### config.mk
export PLATFORM = asap7
export DESIGN_NAME = clock_enable_gen
export DESIGN_NICKNAME = d
export VERILOG_FILES = /design/src/rtl/clock_gen_pkg.sv /design/src/rtl/clock_enable_channel.sv /design/src/rtl/clock_enable_gen.sv
export SDC_FILE = /design/constraint.sdc
export NUM_CORES = 1
export LEC_CHECK = 0
export BUFFER_PORTS_ARGS = -buffer_cell BUFx2_ASAP7_75t_R
export CAP_MARGIN = 20
export CORE_MARGIN = 1.2
export CORE_UTILIZATION = 30
export CORNER = TC
export CTS_BUF_LIST = BUFx8_ASAP7_75t_R
export CTS_CLUSTER_DIAMETER = 50
export DETAILED_ROUTE_END_ITERATION = 6
export SYNTH_ARGS = -nofsm -noshare
export SYNTH_HDL_FRONTEND = slang
export SYNTH_HIERARCHICAL = 1
export SYNTH_MINIMUM_KEEP_SIZE = 0
export SYNTH_SLANG_ARGS = --single-unit
### constraint.sdc
# times in ps, capacitances in fF
create_clock -name clock_in -period 512 [get_ports clock_in]
set_clock_uncertainty 15 [all_clocks]
set_input_delay 102.4 -clock clock_in [delete_from_list [all_inputs] [get_ports clock_in]]
set_output_delay 102.4 -clock clock_in [all_outputs]
set_load 3 [all_outputs]
### src/rtl/clock_gen_pkg.sv
// Shared defaults and helpers for the clock-enable generator.
// Every divisor passes through clamp_div, so a divisor of 0 behaves like 1.
package clock_gen_pkg;

  localparam int CNT_W        = 28;
  localparam int DEFAULT_DIV  = 2;
  localparam int DEFAULT_HIGH = 1;

  // Wide enough for any counter width used by the channels
  localparam int MAX_W = 64;

  function automatic logic [MAX_W-1:0] clamp_div(input logic [MAX_W-1:0] div);
    return (div == '0) ? MAX_W'(1) : div;
  endfunction

endpackage

### src/rtl/clock_enable_channel.sv
// One clock-enable channel: a period counter with a tick strobe and a duty-cycle level.
// New divisor and high-count values are held in a shadow copy until a period boundary or sync.
module clock_enable_channel #(
  parameter int CNT_W        = clock_gen_pkg::CNT_W,
  parameter int DEFAULT_DIV  = clock_gen_pkg::DEFAULT_DIV,
  parameter int DEFAULT_HIGH = clock_gen_pkg::DEFAULT_HIGH
) (
  input  logic             clock_in,
  input  logic             reset,
  input  logic             enable,
  input  logic             sync,
  input  logic             load,
  input  logic [CNT_W-1:0] div_in,
  input  logic [CNT_W-1:0] high_in,
  output logic             tick_out,
  output logic             level_out,
  output logic             pending_out
);
  import clock_gen_pkg::*;

  logic [CNT_W-1:0] cnt_q, cnt_d;
  logic [CNT_W-1:0] div_r_q, div_r_d;
  logic [CNT_W-1:0] high_r_q, high_r_d;
  logic [CNT_W-1:0] div_s_q, div_s_d;
  logic [CNT_W-1:0] high_s_q, high_s_d;
  logic             pend_q, pend_d;
  logic             tick_q, tick_d;
  logic             level_q, level_d;
  logic [CNT_W-1:0] last_cnt;
  logic             term;
  logic             apply;

  assign last_cnt = CNT_W'(clamp_div(MAX_W'(div_r_q)) - MAX_W'(1));
  assign term     = (cnt_q == last_cnt);
  // A same-cycle load counts as pending, so it can be applied directly.
  assign apply    = (pend_q | load) & (sync | (enable & term));

  always_comb begin
    cnt_d    = cnt_q;
    div_r_d  = div_r_q;
    high_r_d = high_r_q;
    div_s_d  = div_s_q;
    high_s_d = high_s_q;
    pend_d   = pend_q;
    tick_d   = 1'b0;
    level_d  = level_q;

    if (load) begin
      div_s_d  = div_in;
      high_s_d = high_in;
      pend_d   = 1'b1;
    end

    if (enable) begin
      level_d = (cnt_q < high_r_q);
      tick_d  = term & ~sync;
      cnt_d   = term ? '0 : cnt_q + CNT_W'(1);
    end

    if (sync) begin
      cnt_d = '0;
    end

    if (apply) begin
      div_r_d  = load ? div_in  : div_s_q;
      high_r_d = load ? high_in : high_s_q;
      pend_d   = 1'b0;
    end
  end

  always_ff @(posedge clock_in) begin
    if (reset) begin
      cnt_q    <= '0;
      div_r_q  <= CNT_W'(DEFAULT_DIV);
      high_r_q <= CNT_W'(DEFAULT_HIGH);
      div_s_q  <= CNT_W'(DEFAULT_DIV);
      high_s_q <= CNT_W'(DEFAULT_HIGH);
      pend_q   <= 1'b0;
      tick_q   <= 1'b0;
      level_q  <= 1'b0;
    end else begin
      cnt_q    <= cnt_d;
      div_r_q  <= div_r_d;
      high_r_q <= high_r_d;
      div_s_q  <= div_s_d;
      high_s_q <= high_s_d;
      pend_q   <= pend_d;
      tick_q   <= tick_d;
      level_q  <= level_d;
    end
  end

  assign tick_out    = tick_q;
  assign level_out   = level_q;
  assign pending_out = pend_q;

endmodule

### src/rtl/clock_enable_gen.sv
// Multi-channel clock-enable generator: independent channels sharing one clock, reset and sync.
// Divisor and high-count buses are packed with channel k at bits [k*CNT_W +: CNT_W].
module clock_enable_gen #(
  parameter int CHANNELS     = 2,
  parameter int CNT_W        = clock_gen_pkg::CNT_W,
  parameter int DEFAULT_DIV  = clock_gen_pkg::DEFAULT_DIV,
  parameter int DEFAULT_HIGH = clock_gen_pkg::DEFAULT_HIGH
) (
  input  logic                      clock_in,
  input  logic                      reset,
  input  logic [CHANNELS-1:0]       enable,
  input  logic                      sync,
  input  logic [CHANNELS-1:0]       load,
  input  logic [CHANNELS*CNT_W-1:0] div_in,
  input  logic [CHANNELS*CNT_W-1:0] high_in,
  output logic [CHANNELS-1:0]       tick_out,
  output logic [CHANNELS-1:0]       level_out,
  output logic [CHANNELS-1:0]       pending_out
);

  for (genvar gi = 0; gi < CHANNELS; gi++) begin : g_ch
    clock_enable_channel #(
      .CNT_W        (CNT_W),
      .DEFAULT_DIV  (DEFAULT_DIV),
      .DEFAULT_HIGH (DEFAULT_HIGH)
    ) u_ch (
      .clock_in    (clock_in),
      .reset       (reset),
      .enable      (enable[gi]),
      .sync        (sync),
      .load        (load[gi]),
      .div_in      (div_in[gi*CNT_W +: CNT_W]),
      .high_in     (high_in[gi*CNT_W +: CNT_W]),
      .tick_out    (tick_out[gi]),
      .level_out   (level_out[gi]),
      .pending_out (pending_out[gi])
    );
  end

endmodule

### asap7_excerpts/config.mk
# Excerpt of asap7/config.mk
# A value set with ?= is a default, which the design's own settings replace.
export DONT_USE_CELLS          = *x1p*_ASAP7* *xp*_ASAP7*
export DONT_USE_CELLS          += SDF* ICG*
export PLACE_DENSITY ?= 0.60
export MIN_ROUTING_LAYER       ?= M2
export MIN_CLK_ROUTING_LAYER   ?= M4
export MAX_ROUTING_LAYER       ?= M7
### asap7_excerpts/tech.lef
# Excerpt of asap7/lef/asap7_tech_1x_201209.lef
LAYER M1
  TYPE ROUTING ;
  DIRECTION VERTICAL ;
  PITCH 0.036 ;
  WIDTH 0.018 ;
END M1
LAYER M2
  TYPE ROUTING ;
  DIRECTION HORIZONTAL ;
  WIDTH 0.018 ;
  PITCH 0.045 0.036 ;
END M2
LAYER M3
  TYPE ROUTING ;
  DIRECTION VERTICAL ;
  PITCH 0.036 ;
  WIDTH 0.018 ;
END M3
LAYER M4
  TYPE ROUTING ;
  DIRECTION HORIZONTAL ;
  PITCH 0.048 ;
  WIDTH 0.024 ;
END M4
LAYER M5
  TYPE ROUTING ;
  DIRECTION VERTICAL ;
  PITCH 0.048 ;
  WIDTH 0.024 ;
END M5
LAYER M6
  TYPE ROUTING ;
  DIRECTION HORIZONTAL ;
  PITCH 0.064 ;
  WIDTH 0.032 ;
END M6
LAYER M7
  TYPE ROUTING ;
  DIRECTION VERTICAL ;
  PITCH 0.064 ;
  WIDTH 0.032 ;
  TYPE ROUTING ;
  DIRECTION VERTICAL ;
END M7
# Excerpt of asap7/lef/asap7sc7p5t_28_R_1x_220121a.lef
SITE asap7sc7p5t
  CLASS CORE ;
  SIZE 0.054 BY 0.270 ;
END asap7sc7p5t
### asap7_excerpts/setRC.tcl
# Excerpt of asap7/setRC.tcl
# kohm/um and fF/um, for estimates until the routed wires are extracted.
set_layer_rc -layer M2 -resistance 4.62311E-02 -capacitance 1.84542E-01
set_layer_rc -layer M3 -resistance 3.63251E-02 -capacitance 1.53955E-01
set_layer_rc -layer M4 -resistance 2.03083E-02 -capacitance 1.89434E-01
set_layer_rc -layer M5 -resistance 1.93005E-02 -capacitance 1.71593E-01
set_layer_rc -layer M6 -resistance 1.18619E-02 -capacitance 1.76146E-01
set_layer_rc -layer M7 -resistance 1.25311E-02 -capacitance 1.47030E-01
set_wire_rc -signal -resistance 3.23151E-02 -capacitance 1.73323E-01
set_wire_rc -clock -resistance 5.13971E-02 -capacitance 1.44549E-01
### asap7_excerpts/cells.lib
/* Parts of the Liberty data used for synthesis and timing (excerpt, values as in the source).
   Cells: for some kinds of gate, the type with the most instances after synthesis (run 1). It also
   covers part of the worst setup path after synthesis (run 1). Delay tables are given for some arcs
   of that path, cut to the rows and columns near its slews and loads. Of an arc's conditions, only
   those that set its delay on the path are kept. Further tables are examples, with their first few
   index points only. Units and nominal conditions, the same in each file, are given once. Other
   cells, attributes and tables are omitted. */
/* asap7/lib/NLDM/asap7sc7p5t_INVBUF_RVT_TT_nldm_220122.lib.gz */
library (asap7sc7p5t_INVBUF_RVT_TT_nldm_211120) {
  delay_model : table_lookup;
  capacitive_load_unit (1,ff);
  leakage_power_unit : "1pW";
  time_unit : "1ps";
  voltage_unit : "1V";
  nom_temperature : 25;
  nom_voltage : 0.7;
  operating_conditions (PVT_0P7V_25C) {
    process : 1;
    temperature : 25;
    voltage : 0.7;
  }
  lu_table_template (delay_template_7x7_x1) {
    variable_1 : input_net_transition;
    variable_2 : total_output_net_capacitance;
  }
  cell (BUFx2_ASAP7_75t_R) {
    area : 0.0729;
    leakage_power () {
      value : 136.426;
    }
    pin (Y) {
      direction : output;
      function : "A";
    }
    pin (A) {
      direction : input;
      capacitance : 0.534279;
      rise_capacitance : 0.534279;
      fall_capacitance : 0.53423;
    }
  }
  cell (BUFx4f_ASAP7_75t_R) {
    area : 0.11664;
    pin (Y) {
      direction : output;
      function : "A";
      timing () {
        related_pin : "A";
        timing_sense : positive_unate;
        timing_type : combinational;
        cell_rise (delay_template_7x7_x1) {
          index_1 ("5, 10");
          index_2 ("2.88, 5.76");
          values ( \
            "16.4517, 19.7201", \
            "18.1406, 21.4667" \
          );
        }
      }
    }
    pin (A) {
      direction : input;
      capacitance : 1.00419;
      rise_capacitance : 1.00419;
      fall_capacitance : 1.00375;
    }
  }
  cell (INVx2_ASAP7_75t_R) {
    area : 0.05832;
    pin (Y) {
      direction : output;
      function : "!A";
      timing () {
        related_pin : "A";
        timing_sense : negative_unate;
        timing_type : combinational;
        cell_fall (delay_template_7x7_x1) {
          index_1 ("5, 10, 20");
          index_2 ("1.44, 2.88");
          values ( \
            "5.72438, 8.12161", \
            "7.30973, 9.83937", \
            "9.59509, 12.9774" \
          );
        }
      }
    }
    pin (A) {
      direction : input;
      capacitance : 1.19281;
      rise_capacitance : 1.19281;
      fall_capacitance : 1.19161;
    }
  }
}
/* asap7/lib/NLDM/asap7sc7p5t_OA_RVT_TT_nldm_211120.lib.gz */
library (asap7sc7p5t_OA_RVT_TT_nldm_211120) {
  cell (OA211x2_ASAP7_75t_R) {
    area : 0.11664;
    leakage_power () {
      value : 158.446;
    }
    pin (Y) {
      direction : output;
      function : "(A1 * B * C) + (A2 * B * C)";
    }
    pin (A1) {
      direction : input;
      capacitance : 0.488092;
      rise_capacitance : 0.483123;
      fall_capacitance : 0.488092;
    }
    pin (A2) {
      direction : input;
      capacitance : 0.516908;
      rise_capacitance : 0.516651;
      fall_capacitance : 0.516908;
    }
    pin (B) {
      direction : input;
      capacitance : 0.393812;
      rise_capacitance : 0.393812;
      fall_capacitance : 0.387549;
    }
    pin (C) {
      direction : input;
      capacitance : 0.404454;
      rise_capacitance : 0.404454;
      fall_capacitance : 0.395856;
    }
  }
}
/* asap7/lib/NLDM/asap7sc7p5t_SEQ_RVT_TT_nldm_220123.lib */
library (asap7sc7p5t_SEQ_RVT_TT_nldm_220123) {
  power_lut_template (passive_power_template_7x1) {
    variable_1 : input_transition_time;
  }
  cell (DFFHQNx1_ASAP7_75t_R) {
    area : 0.2916;
    leakage_power () {
      value : 229.737;
    }
    pin (QN) {
      direction : output;
      function : "IQN";
    }
    pin (CLK) {
      direction : input;
      capacitance : 0.474736;
      rise_capacitance : 0.474467;
      fall_capacitance : 0.474736;
      internal_power () {
        when : "(!D * !QN)";
        fall_power (passive_power_template_7x1) {
          index_1 ("5, 10");
          values ( \
            "0.573837, 0.570405" \
          );
        }
      }
    }
    pin (D) {
      direction : input;
      capacitance : 0.558822;
      rise_capacitance : 0.558822;
      fall_capacitance : 0.555706;
    }
    ff (IQN,IQNN) {
      clocked_on : "CLK";
      next_state : "!D";
    }
  }
}
/* asap7/lib/NLDM/asap7sc7p5t_SIMPLE_RVT_TT_nldm_211120.lib.gz */
library (asap7sc7p5t_SIMPLE_RVT_TT_nldm_211120) {
  lu_table_template (delay_template_7x7_x1) {
    variable_1 : input_net_transition;
    variable_2 : total_output_net_capacitance;
  }
  cell (AND2x2_ASAP7_75t_R) {
    area : 0.08748;
    pin (Y) {
      direction : output;
      function : "(A * B)";
      timing () {
        related_pin : "B";
        timing_sense : positive_unate;
        timing_type : combinational;
        cell_rise (delay_template_7x7_x1) {
          index_1 ("5, 10, 20");
          index_2 ("1.44, 2.88");
          values ( \
            "19.3874, 22.9997", \
            "21.042, 24.6474", \
            "24.0901, 27.6689" \
          );
        }
      }
    }
    pin (A) {
      direction : input;
      capacitance : 0.483326;
      rise_capacitance : 0.483326;
      fall_capacitance : 0.470103;
    }
    pin (B) {
      direction : input;
      capacitance : 0.526322;
      rise_capacitance : 0.526025;
      fall_capacitance : 0.526322;
    }
  }
  cell (NAND2x1_ASAP7_75t_R) {
    area : 0.08748;
    leakage_power () {
      value : 91.2355;
    }
    pin (Y) {
      direction : output;
      function : "(!A) + (!B)";
    }
    pin (A) {
      direction : input;
      capacitance : 0.990183;
      rise_capacitance : 0.990183;
      fall_capacitance : 0.953971;
    }
    pin (B) {
      direction : input;
      capacitance : 0.990331;
      rise_capacitance : 0.988843;
      fall_capacitance : 0.990331;
    }
  }
  cell (NOR3x1_ASAP7_75t_R) {
    area : 0.16038;
    leakage_power () {
      value : 93.686;
    }
    pin (Y) {
      direction : output;
      function : "(!A * !B * !C)";
    }
    pin (A) {
      direction : input;
      capacitance : 1.31584;
      rise_capacitance : 1.31584;
      fall_capacitance : 1.31276;
    }
    pin (B) {
      direction : input;
      capacitance : 1.27821;
      rise_capacitance : 1.22697;
      fall_capacitance : 1.27821;
    }
    pin (C) {
      direction : input;
      capacitance : 1.2352;
      rise_capacitance : 1.17855;
      fall_capacitance : 1.2352;
    }
  }
  cell (OR3x1_ASAP7_75t_R) {
    area : 0.08748;
    pin (Y) {
      direction : output;
      function : "(A) + (B) + (C)";
      timing () {
        related_pin : "C";
        timing_sense : positive_unate;
        timing_type : combinational;
        cell_fall (delay_template_7x7_x1) {
          index_1 ("20, 40");
          index_2 ("1.44, 2.88, 5.76, 11.52");
          values ( \
            "34.7543, 40.6799, 50.9759, 70.111", \
            "38.4776, 44.4442, 54.7112, 73.8859" \
          );
        }
      }
    }
    pin (A) {
      direction : input;
      capacitance : 0.591509;
      rise_capacitance : 0.591509;
      fall_capacitance : 0.589412;
    }
    pin (B) {
      direction : input;
      capacitance : 0.553062;
      rise_capacitance : 0.541743;
      fall_capacitance : 0.553062;
    }
    pin (C) {
      direction : input;
      capacitance : 0.553348;
      rise_capacitance : 0.540973;
      fall_capacitance : 0.553348;
    }
  }
  cell (XNOR2x1_ASAP7_75t_R) {
    area : 0.17496;
    pin (Y) {
      direction : output;
      function : "(A * B) + (!A * !B)";
      timing () {
        related_pin : "B";
        timing_sense : negative_unate;
        timing_type : combinational;
        when : "!A";
        cell_rise (delay_template_7x7_x1) {
          index_1 ("5, 10, 20");
          index_2 ("0.72, 1.44");
          values ( \
            "10.1242, 13.0372", \
            "11.5028, 14.4283", \
            "13.9732, 17.0987" \
          );
        }
      }
    }
    pin (A) {
      direction : input;
      capacitance : 1.51956;
      rise_capacitance : 1.48636;
      fall_capacitance : 1.51956;
    }
    pin (B) {
      direction : input;
      capacitance : 1.51635;
      rise_capacitance : 1.50544;
      fall_capacitance : 1.51635;
    }
  }
}
Word-level counts from Yosys, hierarchy flattened. Cells that the tools add are included.

Register bits: 286. Input bits: 119. Output and inout bits: 6. Word-level logic and storage cells: 52.

Muxes and demuxes: 8. Reduce and logical (&&, ||, !) cells: 7. $lt $le $gt $ge: 2. Eq/ne operators: 2. Add/subtract/negate cells: 4. Bitwise logic cells: 13.

Operators with widths (number): two-way mux 28 bit (8); adder 28 x 1 -> 28 bit, second input constant (2); == test 28 bit (2); zero test 28 bit (2); less-than comparator 28 bit (2); subtractor 28 x 1 -> 28 bit, second input constant (2); OR reduction 2 bit (5); bitwise AND 1 bit (6); OR 1 bit (4); NOT 1 bit (3).

Depth between registers and ports, before layout. Gate-level depths: netlist (run 1).

Word-level depth: 8. Depth in mapped cells: 14. Gate-level depth less buffers: 9.

Modules after synthesis. Netlist (run 1), hierarchy kept.

By module, submodules not included: clock_enable_channel (seq. area each 41.699 sq um, cells an instance 870, area an instance 119.920 sq um, instances 2).

Worst setup path after synthesis (run 1). No wires, ideal clock.

Path kind: input to register. From: input port enable[0]. To: register g_ch[0].u_ch.cnt_q[24]. Arrival time: 468.2 ps. Path buffers: 1. Setup time: 17.2 ps. Path slack: 11.6 ps. Cell stages on the path: 10. Data required time: 479.8 ps. Cells stage by stage: BUFx4f -> INVx2 -> OR5x1 -> OR5x1 -> OR4x1 -> OR4x1 -> OR3x1 -> OR3x1 -> XNOR2x1 -> AND2x2.

RTL lines: start: declaration (line clock_enable_gen.sv:11) `input logic [CHANNELS-1:0] enable,`; end signal: assignment (line clock_enable_channel.sv:82) `cnt_q <= cnt_d;`; end: declaration (line clock_enable_channel.sv:21) `logic [CNT_W-1:0] cnt_q, cnt_d;`.

Final worst setup path (run 1).
From: register g_ch[1].u_ch.div_r_q[12]. To: register g_ch[1].u_ch.div_r_q[25].

Word-level cells in the longest chain between the ends: 7.

Ends and longest elaborated chain: start: declaration (line clock_enable_channel.sv:22) `logic [CNT_W-1:0] div_r_q, div_r_d;`; start signal: assignment (line clock_enable_channel.sv:74) `div_r_q <= CNT_W'(DEFAULT_DIV);`; start signal: assignment (line clock_enable_channel.sv:83) `div_r_q <= div_r_d;`; zero test 28 bit (line clock_gen_pkg.sv:13) `return (div == '0) ? MAX_W'(1) : div;`; two-way mux 28 bit * (line clock_gen_pkg.sv:13); subtractor 28 x 1 -> 28 bit * (line clock_enable_channel.sv:33) `assign last_cnt = CNT_W'(clamp_div(MAX_W'(div_r_q)) - MAX_W'(1));`; == test 28 bit * (line clock_enable_channel.sv:34) `assign term = (cnt_q == last_cnt);`; bitwise AND 1 bit * (line clock_enable_channel.sv:36) `assign apply = (pend_q | load) & (sync | (enable & term));`; OR 1 bit * (line clock_enable_channel.sv:36); bitwise AND 1 bit * (line clock_enable_channel.sv:36).

Every way passes the cells marked *; elsewhere a longest branch is shown, timed or not. A chain may end at the register's enable or synchronous reset.

The excerpt's cells in the synthesized netlist (run 1).
Cells by type: DFFHQNx1 (number 286, area 83.398 sq um); BUFx2 (number 176, area 12.830 sq um); NAND2x1 (number 162, area 14.172 sq um); OA211x2 (number 132, area 15.396 sq um); NOR3x1 (number 110, area 17.642 sq um); AND2x2 (number 56, area 4.899 sq um); OR3x1 (number 44, area 3.849 sq um); BUFx4f (number 10, area 1.166 sq um); XNOR2x1 (number 6, area 1.050 sq um); INVx2 (number 2, area 0.117 sq um); other types (36) (number 756, area 85.322 sq um); all cells (number 1740, area 239.841 sq um).

Slew, load and delay along the worst setup path after synthesis (run 1). No wires, ideal clock.

Path kind: input to register. Input arrival: 102.4 ps.

Arc by arc: BUFx4f (arc A -> Y, transitions rise -> rise, slew at the input 0.0 ps, load 5.71 fF, arc delay 17.9 ps, output arrival 120.3 ps); INVx2 (arc A -> Y, transitions rise -> fall, slew at the input 16.6 ps, load 1.10 fF, arc delay 8.1 ps, output arrival 128.4 ps); OR5x1 (arc A -> Y, transitions fall -> fall, slew at the input 8.0 ps, load 3.89 fF, arc delay 53.3 ps, output arrival 181.7 ps); OR5x1 (arc E -> Y, transitions fall -> fall, slew at the input 38.2 ps, load 3.45 fF, arc delay 65.5 ps, output arrival 247.2 ps); OR4x1 (arc D -> Y, transitions fall -> fall, slew at the input 35.4 ps, load 4.38 fF, arc delay 58.6 ps, output arrival 305.8 ps); OR4x1 (arc C -> Y, transitions fall -> fall, slew at the input 38.6 ps, load 2.40 fF, arc delay 51.1 ps, output arrival 356.9 ps); OR3x1 (arc C -> Y, transitions fall -> fall, slew at the input 25.7 ps, load 2.89 fF, arc delay 41.8 ps, output arrival 398.7 ps); OR3x1 (arc C -> Y, transitions fall -> fall, slew at the input 26.6 ps, load 1.52 fF, arc delay 36.3 ps, output arrival 435.0 ps); XNOR2x1 (arc B -> Y, transitions fall -> rise, slew at the input 17.4 ps, load 0.53 fF, arc delay 12.5 ps, output arrival 447.5 ps); AND2x2 (arc B -> Y, transitions rise -> rise, slew at the input 16.1 ps, load 0.56 fF, arc delay 20.7 ps, output arrival 468.2 ps).

Arrival time: 468.2 ps. Data required time: 479.8 ps. Path slack: 11.6 ps.

==> impl_metrics.yaml, run 1 <==
sta:
  hold_viol: 0
  max_slew_margin_pct: 3.112
  post-route-period-util_pct: 98.12
  tightest_slew_ps: 310.0
  max_freq_mhz: 1991
  setup_viol: 0
  fin_crit_ps: 502.4
  hold_slack_ps: 35.90
  setup_tns_ps: 0
  rsz0062_at_grt: "false"
  slew_violations: 0
grt:
  grt_use_total_pct: 6.327
  grt_pass1_wl_mm: 7.653
  grt_pass1_vias: 14280
  grt_overflow: 0
  grt_max_degree: 110
placement:
  gp_congestion: 0.5912
  dp_hpwl_mm: 3.905
  portBuffers: 124
yosys:
  syn-instance-count: 1740
  avgSynthCellArea_sq_um: 0.1378
  ys.flop_type: "DFFHQNx1"
  ys_types: 46
  synth_xor_area_share_pct: 8.462
  ys_warn_count: 34
  synth_compound_area_share_pct: 18.27
  async_flop_share_pct: 0
  synth_adder_area_share_pct: 0.9848
  ys_seq_area_share_pct: 34.77
  syn_area_sq_um: 239.8
  syn_nets: 1859
  yosys.area_share.simple_pct: 26.98
  synth_comb_area_leader: "simple AND/OR/NAND/NOR gates"
  synth_seq_cells: 286
detailed_routing:
  wire_per_inst_um: 2.452
  antenna_left: 0
  drt-initial-drc-count: 314
  routed_via_density: 7.488
  vias: 15440
  routed_wl_mm: 5.055
  drcViolationCount: 0
  drt_pass1_iterations: 4
run_status:
  status: "complete, no violations"
die:
  row_count: 104
  ios: 125
  initial_utilization_pct: 30.30
  core-area_sq_um: 791.5
  die_w_um: 30.67
  die_area_sq_um: 940.9
  die_h_um: 30.67
flow_run:
  max_cap_violations: 0
setup_path:
  worst_ep_required_time_ps: 574
  crit_fanout: 44
  reg2reg_from: "g_ch[1].u_ch/div_r_q[12]"
  critPathKind: "reg2reg"
  critical_path.startpoint: "g_ch[1].u_ch/div_r_q[12]"
  setup.worst_path.end_class: "register"
  arrival_ps: 564
  start_kind: "register"
cells_and_area:
  drive_gt1_share_pct: 42.70
  insertedDiodeCount: 0
  synthToLayoutAreaGrowth_pct: 6.237
  n_fill_cell: 3519
  final_core_util_pct: 32.19
  final_nets: 1895
clock_tree:
  cts_sinks: 286
  clock_latency_ps: 83
  cts_tree: "built"
  clock-root-buffer: "BUFx8"
  clockBufferDepth: 3
  cts_hold_buf: 0
  cts_max_level: 2
  cts_buffers: 36
  clk_pin_slew_ps: 15
pwr:
  ir_drop_uv: 1630
  pwr_density_cell_nw_per_um2: 6291
  p_leak_nw: 231.1
worst_hold_path:
  min_from: "sync"
  min_path_type: "in2reg"
## power by group
group	leakage (nW)	switching [W]	internal, W
clock	11.7	0.000244	0.000311
sequential	64.0	0.0000238	0.000706
combinational	155	0.000162	0.000156
## repair_timing
item / in CTS / in global routing
setup buffers: 0 / 2
endpoints found under the hold margin: 0 / 0
endpoints found under the setup margin: 0 / 15
gates resized for setup: 0 / 2
## state kept, by name, summed over array words and instances (netlist names)
name,cells
g_ch.u_ch/div_s_q,56
g_ch.u_ch/high_s_q,56
g_ch.u_ch/high_r_q,56
g_ch.u_ch/div_r_q,56
g_ch.u_ch/pending_out,2
g_ch.u_ch/tick_out,2
g_ch.u_ch/cnt_q,56
g_ch.u_ch/level_out,2
## Yosys cell counts, types with 12 or more instances
| cell type | n | area share, % |
|---|---|---|
| OR4x1 | 26 | 1.1 |
| AO21x2 | 80 | 3.4 |
| NOR3x1 | 110 | 7.4 |
| AND3x1 | 44 | 1.6 |
| NOR2x1 | 16 | 0.58 |
| OA211x2 | 132 | 6.4 |
| NAND2x1 | 162 | 5.9 |
| OR5x1 | 14 | 0.68 |
| OAI21x1 | 28 | 1.4 |
| XOR2x2 | 30 | 2.0 |
| OA21x2 | 12 | 0.51 |
| AND5x1 | 20 | 0.97 |
| AO21x1 | 72 | 2.6 |
| AND3x2 | 14 | 0.60 |
| BUFx2 | 176 | 5.3 |
| AOI21x1 | 18 | 0.88 |
| AND2x2 | 56 | 2.0 |
| OR3x1 | 44 | 1.6 |
| NAND3x1 | 18 | 1.2 |
| DFFHQNx1 | 286 | 35 |
| OR2x2 | 16 | 0.58 |
| XNOR2x2 | 90 | 6.0 |
| BUFx6f | 14 | 0.85 |
| AND4x1 | 34 | 1.4 |
| BUFx12f | 12 | 1.3 |
| INVx1 | 100 | 1.8 |
| MAJx2 | 18 | 0.98 |
| BUFx3 | 18 | 0.66 |
## layer usage
metal	GRT usage [%]	wire length, um	vias to the layer above
M7	0	0	-
M6	0	0	0
M5	1.461	157	0
M4	1.602	401	152
M3	11.63	2232	722
M2	16.24	2263	8528
M1	-	-	6039
## final timing paths
path                               end  slack (ps)  depth (start not counted)
max           g_ch[1].u_ch/div_r_q[25]          10                         11
min              g_ch[1].u_ch/tick_out          36                          2
max reg2reg   g_ch[1].u_ch/div_r_q[25]          10                         11
min reg2reg  g_ch[1].u_ch/high_r_q[21]          61                          2
## final cells by class
| class | count | area, sq um | area share [%] |
|---|---|---|---|
| flip-flops and latches | 286 | 83.40 | 32.73 |
| multi-input cells | 1122 | 131.2 | 51.49 |
| inverters | 102 | 4.549 | 1.785 |
| well taps | 261 | 7.611 | 2.987 |
| repair buffers | 228 | 19.06 | 7.479 |
| clock inverters | 17 | 0.9331 | 0.3662 |
| clock buffers | 46 | 8.048 | 3.159 |
## metrics by stage
stage                     area, sq um  power (W)  worst slack [ps]  cells
after floorplan                 239.8   0.001035             11.64   1740
after detailed placement        245.6   0.001065             12.40   1997
final                           254.8   0.001603             9.638   2062
after global routing            254.8   0.001648             1.207   2062
after CTS                       254.6   0.001610             15.46   2060
after global placement          245.6   0.001063             13.76   1997
## critical path: stages (launching register included)
cell and delay, ps:
DFFHQNx1 59, AND4x2 48, AND4x1 52, BUFx6f 30, AOI21x1 24, AND4x1 32
XOR2x2 35, AND5x1 39, AO32x2 42, BUFx6f 44, NOR3x1 32, AO21x2 31
## placed cells by master (no fill, tap or decap), types with 18 or more instances in the layout
cell type,synthesis,final
DFFHQNx1,286,286
NAND2x1,162,162
OA211x2,132,132
BUFx2,176,123
NOR3x1,110,110
INVx1,100,107
BUFx3,18,91
XNOR2x2,90,90
AO21x2,80,81
AO21x1,72,71
AND2x2,56,56
BUFx8,0,46
AND3x1,44,44
OR3x1,44,44
AND4x1,34,34
XOR2x2,30,30
OAI21x1,28,28
OR4x1,26,26
AND5x1,20,20
NAND3x1,18,18
AOI21x1,18,18
MAJx2,18,18
## kinds of logic after synthesis
logic type,after synthesis
xor+xnor,126
compound gates,386
buf+inv,332
simple gates,592
fa+ha+maj,18
flops,286
Note: power is estimated with default switching activity, not from simulation.
==> run 2, diff against run 1 <==
--- a/config.mk
+++ b/config.mk
@@ -5,6 +5,7 @@
 export SDC_FILE = /design/constraint.sdc
 export NUM_CORES = 1
 export LEC_CHECK = 0
+export ABC_AREA = 1
 export BUFFER_PORTS_ARGS = -buffer_cell BUFx2_ASAP7_75t_R
 export CAP_MARGIN = 20
 export CORE_MARGIN = 1.2
==> impl_metrics.yaml, run 2 <==
pwr:
  power_frac_seq_pct: 43.5
  p_clk_share_pct: 35.0
  pwr_density_cell_nw_per_um2: 5815
  ir_drop_uv: 1831
  swShare_pct: 29.51
  p_leak_nw: 251.9
  p_switching_w: 0.0004844
  p_int_w: 0.001157
  p_comb_share_pct: 21.5
  p_total_w: 0.001642
cells_and_area:
  synthToLayoutAreaGrowth_pct: 11.44
  final_common_cell: "DFFHQNx1"
  n_fill_cell: 3900
  insertedDiodeCount: 0
  drive_gt1_share_pct: 26.35
  final_nets: 2370
  layout_common_cells: "DFFHQNx1, NAND2x1, INVx1, NOR2x1, OAI21x1"
  stdcell_area_sq_um: 282.3
detailed_routing:
  wl_m2_mm: 2.272
  routed_via_density: 6.688
  wire_per_inst_um: 2.195
  m4_length_um: 418
  drcViolationCount: 0
  antenna_left: 0
  vias: 17020
  routed_wl_mm: 5.586
  drt-initial-drc-count: 285
  drt_pass1_iterations: 4
  wl_m3_mm: 2.733
setup_path:
  worst_ep_required_time_ps: 573
  arrival_ps: 580
  ff2ff_path_depth: 18
  rrSetupSlack_ps: -7
  start_kind: "register"
  critPathKind: "reg2reg"
  setup.worst_path.end_class: "register"
  reg2reg_from: "g_ch[1].u_ch/div_r_q[13]"
  timing.rr.end: "g_ch[1].u_ch/high_r_q[23]"
  crit_fanout: 31
placement:
  gp_congestion: 0.5767
  portBuffers: 124
  dp_hpwl_mm: 4.361
  pre_cts_ws_ps: 12.82
  place_area_sq_um: 266.5
die:
  core-area_sq_um: 837.8
  initial_utilization_pct: 30.24
  die_area_sq_um: 989.7
  row_count: 107
  die_h_um: 31.46
  die_w_um: 31.46
  ios: 125
sta:
  worst_slack_ps: -6.980
  setup_viol: 17
  hold_viol: 0
  post-route-period-util_pct: 101.4
  max_freq_mhz: 1927
  tightest_slew_ps: 188.9
  setup_tns_ps: -65.39
  slew_violations: 0
  fin_crit_ps: 519.0
  max_slew_margin_pct: 40.98
  rsz0062_at_grt: "true"
run_status:
  status: "finished, violations left"
  violations: "setup timing"
yosys:
  netlist_top_cells_area: "DFFHQNx1, NAND2x1, NOR2x1"
  synth_adder_area_share_pct: 0.3108
  ys_warn_count: 34
  syn_nets: 2219
  synth_compound_area_share_pct: 20.63
  syn_area_sq_um: 253.3
  ys_seq_area_share_pct: 32.92
  yosysMostFrequentCell: "NAND2x1"
  ys_types: 36
  async_flop_share_pct: 0
  ys.flop_type: "DFFHQNx1"
  netlist_top_cells_count: "NAND2x1, DFFHQNx1, INVx1"
  synth_comb_area_leader: "simple AND/OR/NAND/NOR gates"
  synth_top_cell_area_share_pct: 32.92
  synth_xor_area_share_pct: 5.836
  syn-instance-count: 2100
  yosys.area_share.simple_pct: 31.60
  yosysTopAreaCell: "DFFHQNx1"
  synth_seq_cells: 286
  avgSynthCellArea_sq_um: 0.1206
clock_tree:
  clock-root-buffer: "BUFx8"
  clk_pin_slew_ps: 16
  cts_buffers: 39
  cts_tree: "built"
  cts_max_level: 2
  cts_sinks: 286
  cts_hold_buf: 0
  clock_latency_ps: 86
  clockBufferDepth: 3
grt:
  grt_max_degree: 61
  grt_pass1_vias: 16200
  grt_use_total_pct: 6.682
  grt_pass1_wl_mm: 8.600
  grt_overflow: 0
worst_hold_path:
  whs_endpoint: "g_ch[1].u_ch/high_s_q[0]"
  min_path_type: "in2reg"
  min_from: "high_in[28]"
  whs_path_depth: 4
flow_run:
  max_cap_violations: 0
==> run 2: cell types whose count changed in the layout (fill, tap and decap cells not counted), moves of 100 or more <==
cell     previous run  this run
OAI21x1            28       150
NOR2x1             16       243
INVx1             107       266
OA211x2           132         2
NOR3x1            110        10
NAND2x1           162       268
AOI21x1            18       136
==> run 2: layout make-up <==
cell class / instances / area, sq um / area share, %
multi-input cells: 1438 / 150.4 / 53.27
flip-flops and latches: 286 / 83.40 / 29.54
repair buffers: 224 / 19.60 / 6.941
inverters: 262 / 11.55 / 4.090
clock buffers: 46 / 8.048 / 2.851
well taps: 268 / 7.815 / 2.768
clock inverters: 21 / 1.531 / 0.5423
==> run 2: what timing repair did <==
action,in CTS,in global routing
resized for setup,0,62
endpoints found under the setup margin,0,134
setup buffers,0,29
endpoints found under the hold margin,0,0
==> run 2: power groups by stage <==
stage	sequential, W	combinational (W)	clock, W
after CTS	0.000715	0.000331	0.000585
final	0.000714	0.000352	0.000575
after global routing	0.000715	0.000369	0.000610
after floorplan	0.000734	0.000284	0
after detailed placement	0.000734	0.000330	0
after global placement	0.000734	0.000328	0
==> run 2: metal layers <==
layer	share of wire (%)	GRT usage (%)
M2	41	15.40
M3	49	13.66
M4	7.5	1.904
M5	2.9	1.442
M6	0	0
M7	0	0
==> run 2: cell families (layout without fill, tap and decap cells) <==
group           Yosys count  count (layout)
simple gates            866             866
compound gates          474             474
buf+inv                 376             553
flops                   286             286
xor+xnor                 92              92
fa+ha+maj                 6               6
==> run 2: worst max-delay path by stage <==
stage                                           end  depth (start not counted)                     start  slack, ps
after floorplan              g_ch[0].u_ch/cnt_q[21]                         15  g_ch[0].u_ch/div_r_q[17]         51
after global placement     g_ch[1].u_ch/div_r_q[23]                         16  g_ch[1].u_ch/div_r_q[13]         12
after detailed placement   g_ch[1].u_ch/div_r_q[12]                         18  g_ch[1].u_ch/div_r_q[13]         13
after CTS                  g_ch[1].u_ch/div_r_q[21]                         18  g_ch[1].u_ch/div_r_q[13]          5
after global routing      g_ch[1].u_ch/high_r_q[25]                         18  g_ch[1].u_ch/div_r_q[13]        -37
final                     g_ch[1].u_ch/high_r_q[23]                         18  g_ch[1].u_ch/div_r_q[13]         -7
==> run 2: metrics by stage <==
step | utilization (%) | hold slack (ps) | cells
2_1_floorplan | - | 47.56 | 2100
3_3_place_gp | 31.81 | 50.80 | 2444
3_5_place_dp | 31.81 | 50.47 | 2444
4_1_cts | 32.95 | 29.62 | 2511
5_1_grt | 33.70 | 31.31 | 2545
6_report | 33.70 | 38.48 | 2545
==> run 2: critical path, stage by stage, from the launching register on <==
cell and delay [ps]:
DFFHQNx1 63, NAND2x1 33, NOR2x1 26, NAND2x1 25, NOR2x2 23, AOI21x1 22, BUFx6f 24, NAND2x1 13
XOR2x2 35, NOR2x1 12, NAND2x1 13, NOR2x1 12, NAND2x1 14, NOR2x1 18, NAND2x1 16, AOI21x1 17
BUFx12 35, NAND2x2 31, AOI21x1 13
==> run 3, diff against run 2 <==
--- a/config.mk
+++ b/config.mk
@@ -9,13 +9,15 @@
 export BUFFER_PORTS_ARGS = -buffer_cell BUFx2_ASAP7_75t_R
 export CAP_MARGIN = 20
 export CORE_MARGIN = 1.2
-export CORE_UTILIZATION = 30
+export CORE_UTILIZATION = 63
 export CORNER = TC
 export CTS_BUF_LIST = BUFx8_ASAP7_75t_R
 export CTS_CLUSTER_DIAMETER = 50
 export DETAILED_ROUTE_END_ITERATION = 6
+export PLACE_DENSITY = 0.84
 export SYNTH_ARGS = -nofsm -noshare
 export SYNTH_HDL_FRONTEND = slang
 export SYNTH_HIERARCHICAL = 1
 export SYNTH_MINIMUM_KEEP_SIZE = 0
 export SYNTH_SLANG_ARGS = --single-unit
+export TNS_END_PERCENT = 10
==> impl_metrics.yaml, run 3 (synthesis gave the netlist of run 2 again) <==
clock_tree:
  cts_hold_buf: 0
  cts_tree: "built"
  cts_max_level: 2
  clock-root-buffer: "BUFx8"
  clk_pin_slew_ps: 16
  cts_sinks: 286
  clock_latency_ps: 83
  cts_buffers: 35
  clockBufferDepth: 3
die:
  core-area_sq_um: 393.8
  ios: 125
  die_h_um: 22.45
  row_count: 73
  die_w_um: 22.45
  initial_utilization_pct: 64.33
  die_area_sq_um: 504.1
pwr:
  p_clk_share_pct: 33.2
  p_int_w: 0.001119
  p_leak_nw: 242.1
  p_comb_share_pct: 21.2
  power_frac_seq_pct: 45.6
  pwr_density_cell_nw_per_um2: 5768
  swShare_pct: 28.53
  p_switching_w: 0.0004467
  ir_drop_uv: 2495
  p_total_w: 0.001566
detailed_routing:
  antenna_left: 0
  drt_pass1_iterations: 4
  routed_wl_mm: 5.019
  routed_via_density: 7.285
  vias: 17330
  drcViolationCount: 0
  drt-initial-drc-count: 345
  wire_per_inst_um: 2.110
setup_path:
  ff2ff_path_depth: 16
  reg2reg_from: "g_ch[0].u_ch/div_r_q[2]"
  start_kind: "register"
  timing.rr.end: "g_ch[0].u_ch/high_r_q[8]"
  crit_fanout: 26
  setup.worst_path.end_class: "register"
  worst_ep_required_time_ps: 566
  arrival_ps: 562
  rrSetupSlack_ps: 4
  critPathKind: "reg2reg"
cells_and_area:
  final_nets: 2333
  fin_cells: 2379
  insertedDiodeCount: 0
  synthToLayoutAreaGrowth_pct: 7.131
  final_common_cell: "NAND2x1"
  n_fill_cell: 2023
  drive_gt1_share_pct: 22.93
  stdcell_area_sq_um: 271.4
  layout_common_cells: "NAND2x1, DFFHQNx1, INVx1, NOR2x1, OAI21x1"
worst_hold_path:
  whs_path_depth: 4
  whs_endpoint: "g_ch[0].u_ch/div_s_q[1]"
  min_path_type: "in2reg"
  min_from: "div_in[1]"
sta:
  tightest_slew_ps: 215.5
  max_slew_margin_pct: 32.65
  hold_viol: 0
  post-route-period-util_pct: 99.23
  fin_crit_ps: 508.1
  slew_violations: 0
  max_freq_mhz: 1968
  worst_slack_ps: 3.936
  rsz0062_at_grt: "true"
  setup_viol: 0
flow_run:
  max_cap_violations: 0
placement:
  pre_cts_ws_ps: -0.8955
  gp_congestion: 0.5980
  portBuffers: 124
  dp.cells: 2314
  place_area_sq_um: 262.1
  dp_hpwl_mm: 3.874
grt:
  grt_use_total_pct: 11.88
  grt_pass1_wl_mm: 7.916
  grt_max_degree: 66
  grt_overflow: 0
  grt_pass1_vias: 15780
run_status:
  status: "complete, no violations"
## run 3: layout make-up
class                           instances  area (sq um)  share of cell area [%]
Sequential cell                       286         83.41                   30.73
Inverter                              262         11.52                   4.244
Multi-Input combinational cell       1438         148.0                   54.53
Clock inverter                         13        0.5978                  0.2203
Timing Repair Buffer                  191         16.11                   5.936
Clock buffer                           43         7.523                   2.772
Tap cell                              146         4.257                   1.569
## run 3: repair_timing
action	CTS	global route
setup endpoints to repair	26	111
pin swaps	1	2
setup buffers	3	6
resized for setup	0	9
gates cloned	0	0
## run 3: per-stage QoR
stage | util (%) | hold slack, ps | setup TNS (ps)
finish | 68.92 | 41.34 | 0
global route | 68.92 | 38.68 | -44.87
CTS | 68.70 | 38.28 | 0
detailed placement | 66.56 | 50.92 | -3.662
global placement | 66.56 | 50.91 | 0
floorplan | - | 47.56 | 0
## run 3: worst max-delay path by stage
| stage | start | depth (start not counted) | to | slack, ps |
|---|---|---|---|---|
| floorplan | g_ch[0].u_ch/div_r_q[17] | 15 | g_ch[0].u_ch/cnt_q[21] | 51 |
| global placement | g_ch[0].u_ch/div_r_q[12] | 15 | g_ch[0].u_ch/div_r_q[15] | 13 |
| detailed placement | g_ch[0].u_ch/div_r_q[12] | 15 | g_ch[0].u_ch/div_r_q[13] | -0.9 |
| CTS | g_ch[1].u_ch/div_r_q[21] | 17 | g_ch[1].u_ch/high_r_q[19] | 8 |
| global route | g_ch[0].u_ch/div_r_q[13] | 18 | g_ch[0].u_ch/high_r_q[8] | -5 |
| finish | g_ch[0].u_ch/div_r_q[2] | 16 | g_ch[0].u_ch/high_r_q[8] | 4 |
## run 3: per-layer routing
metal  GRT usage [%]  wire (um)  share of wire, %
M2             31.04       2136                43
M4             3.285        567                11
M5             2.446        116               2.3
M6                 0          0                 0
M7                 0          0                 0
M3             21.49       2199                44
## run 3: critical path, cell delays in order, from the launching register on
cell and delay, ps:
DFFHQNx1 57, INVx1 31, NOR2x2 27, NAND2x1 27, NOR2x1 26, AOI21x1 39, NAND3x1 34, OR2x2 34
OAI21x1 13, NOR2x1 14, NAND2x1 18, NOR2x1 23, NAND2x1 17, AOI21x1 20, BUFx10 37, NAND2x1 25
AOI21x1 12
## run 3: power groups by stage
stage	registers (W)	logic, W	clock network, W
final	0.000715	0.000331	0.000520
after global routing	0.000715	0.000346	0.000547
after CTS	0.000715	0.000328	0.000523
after detailed placement	0.000735	0.000325	0
after global placement	0.000734	0.000321	0
after floorplan	0.000734	0.000284	0
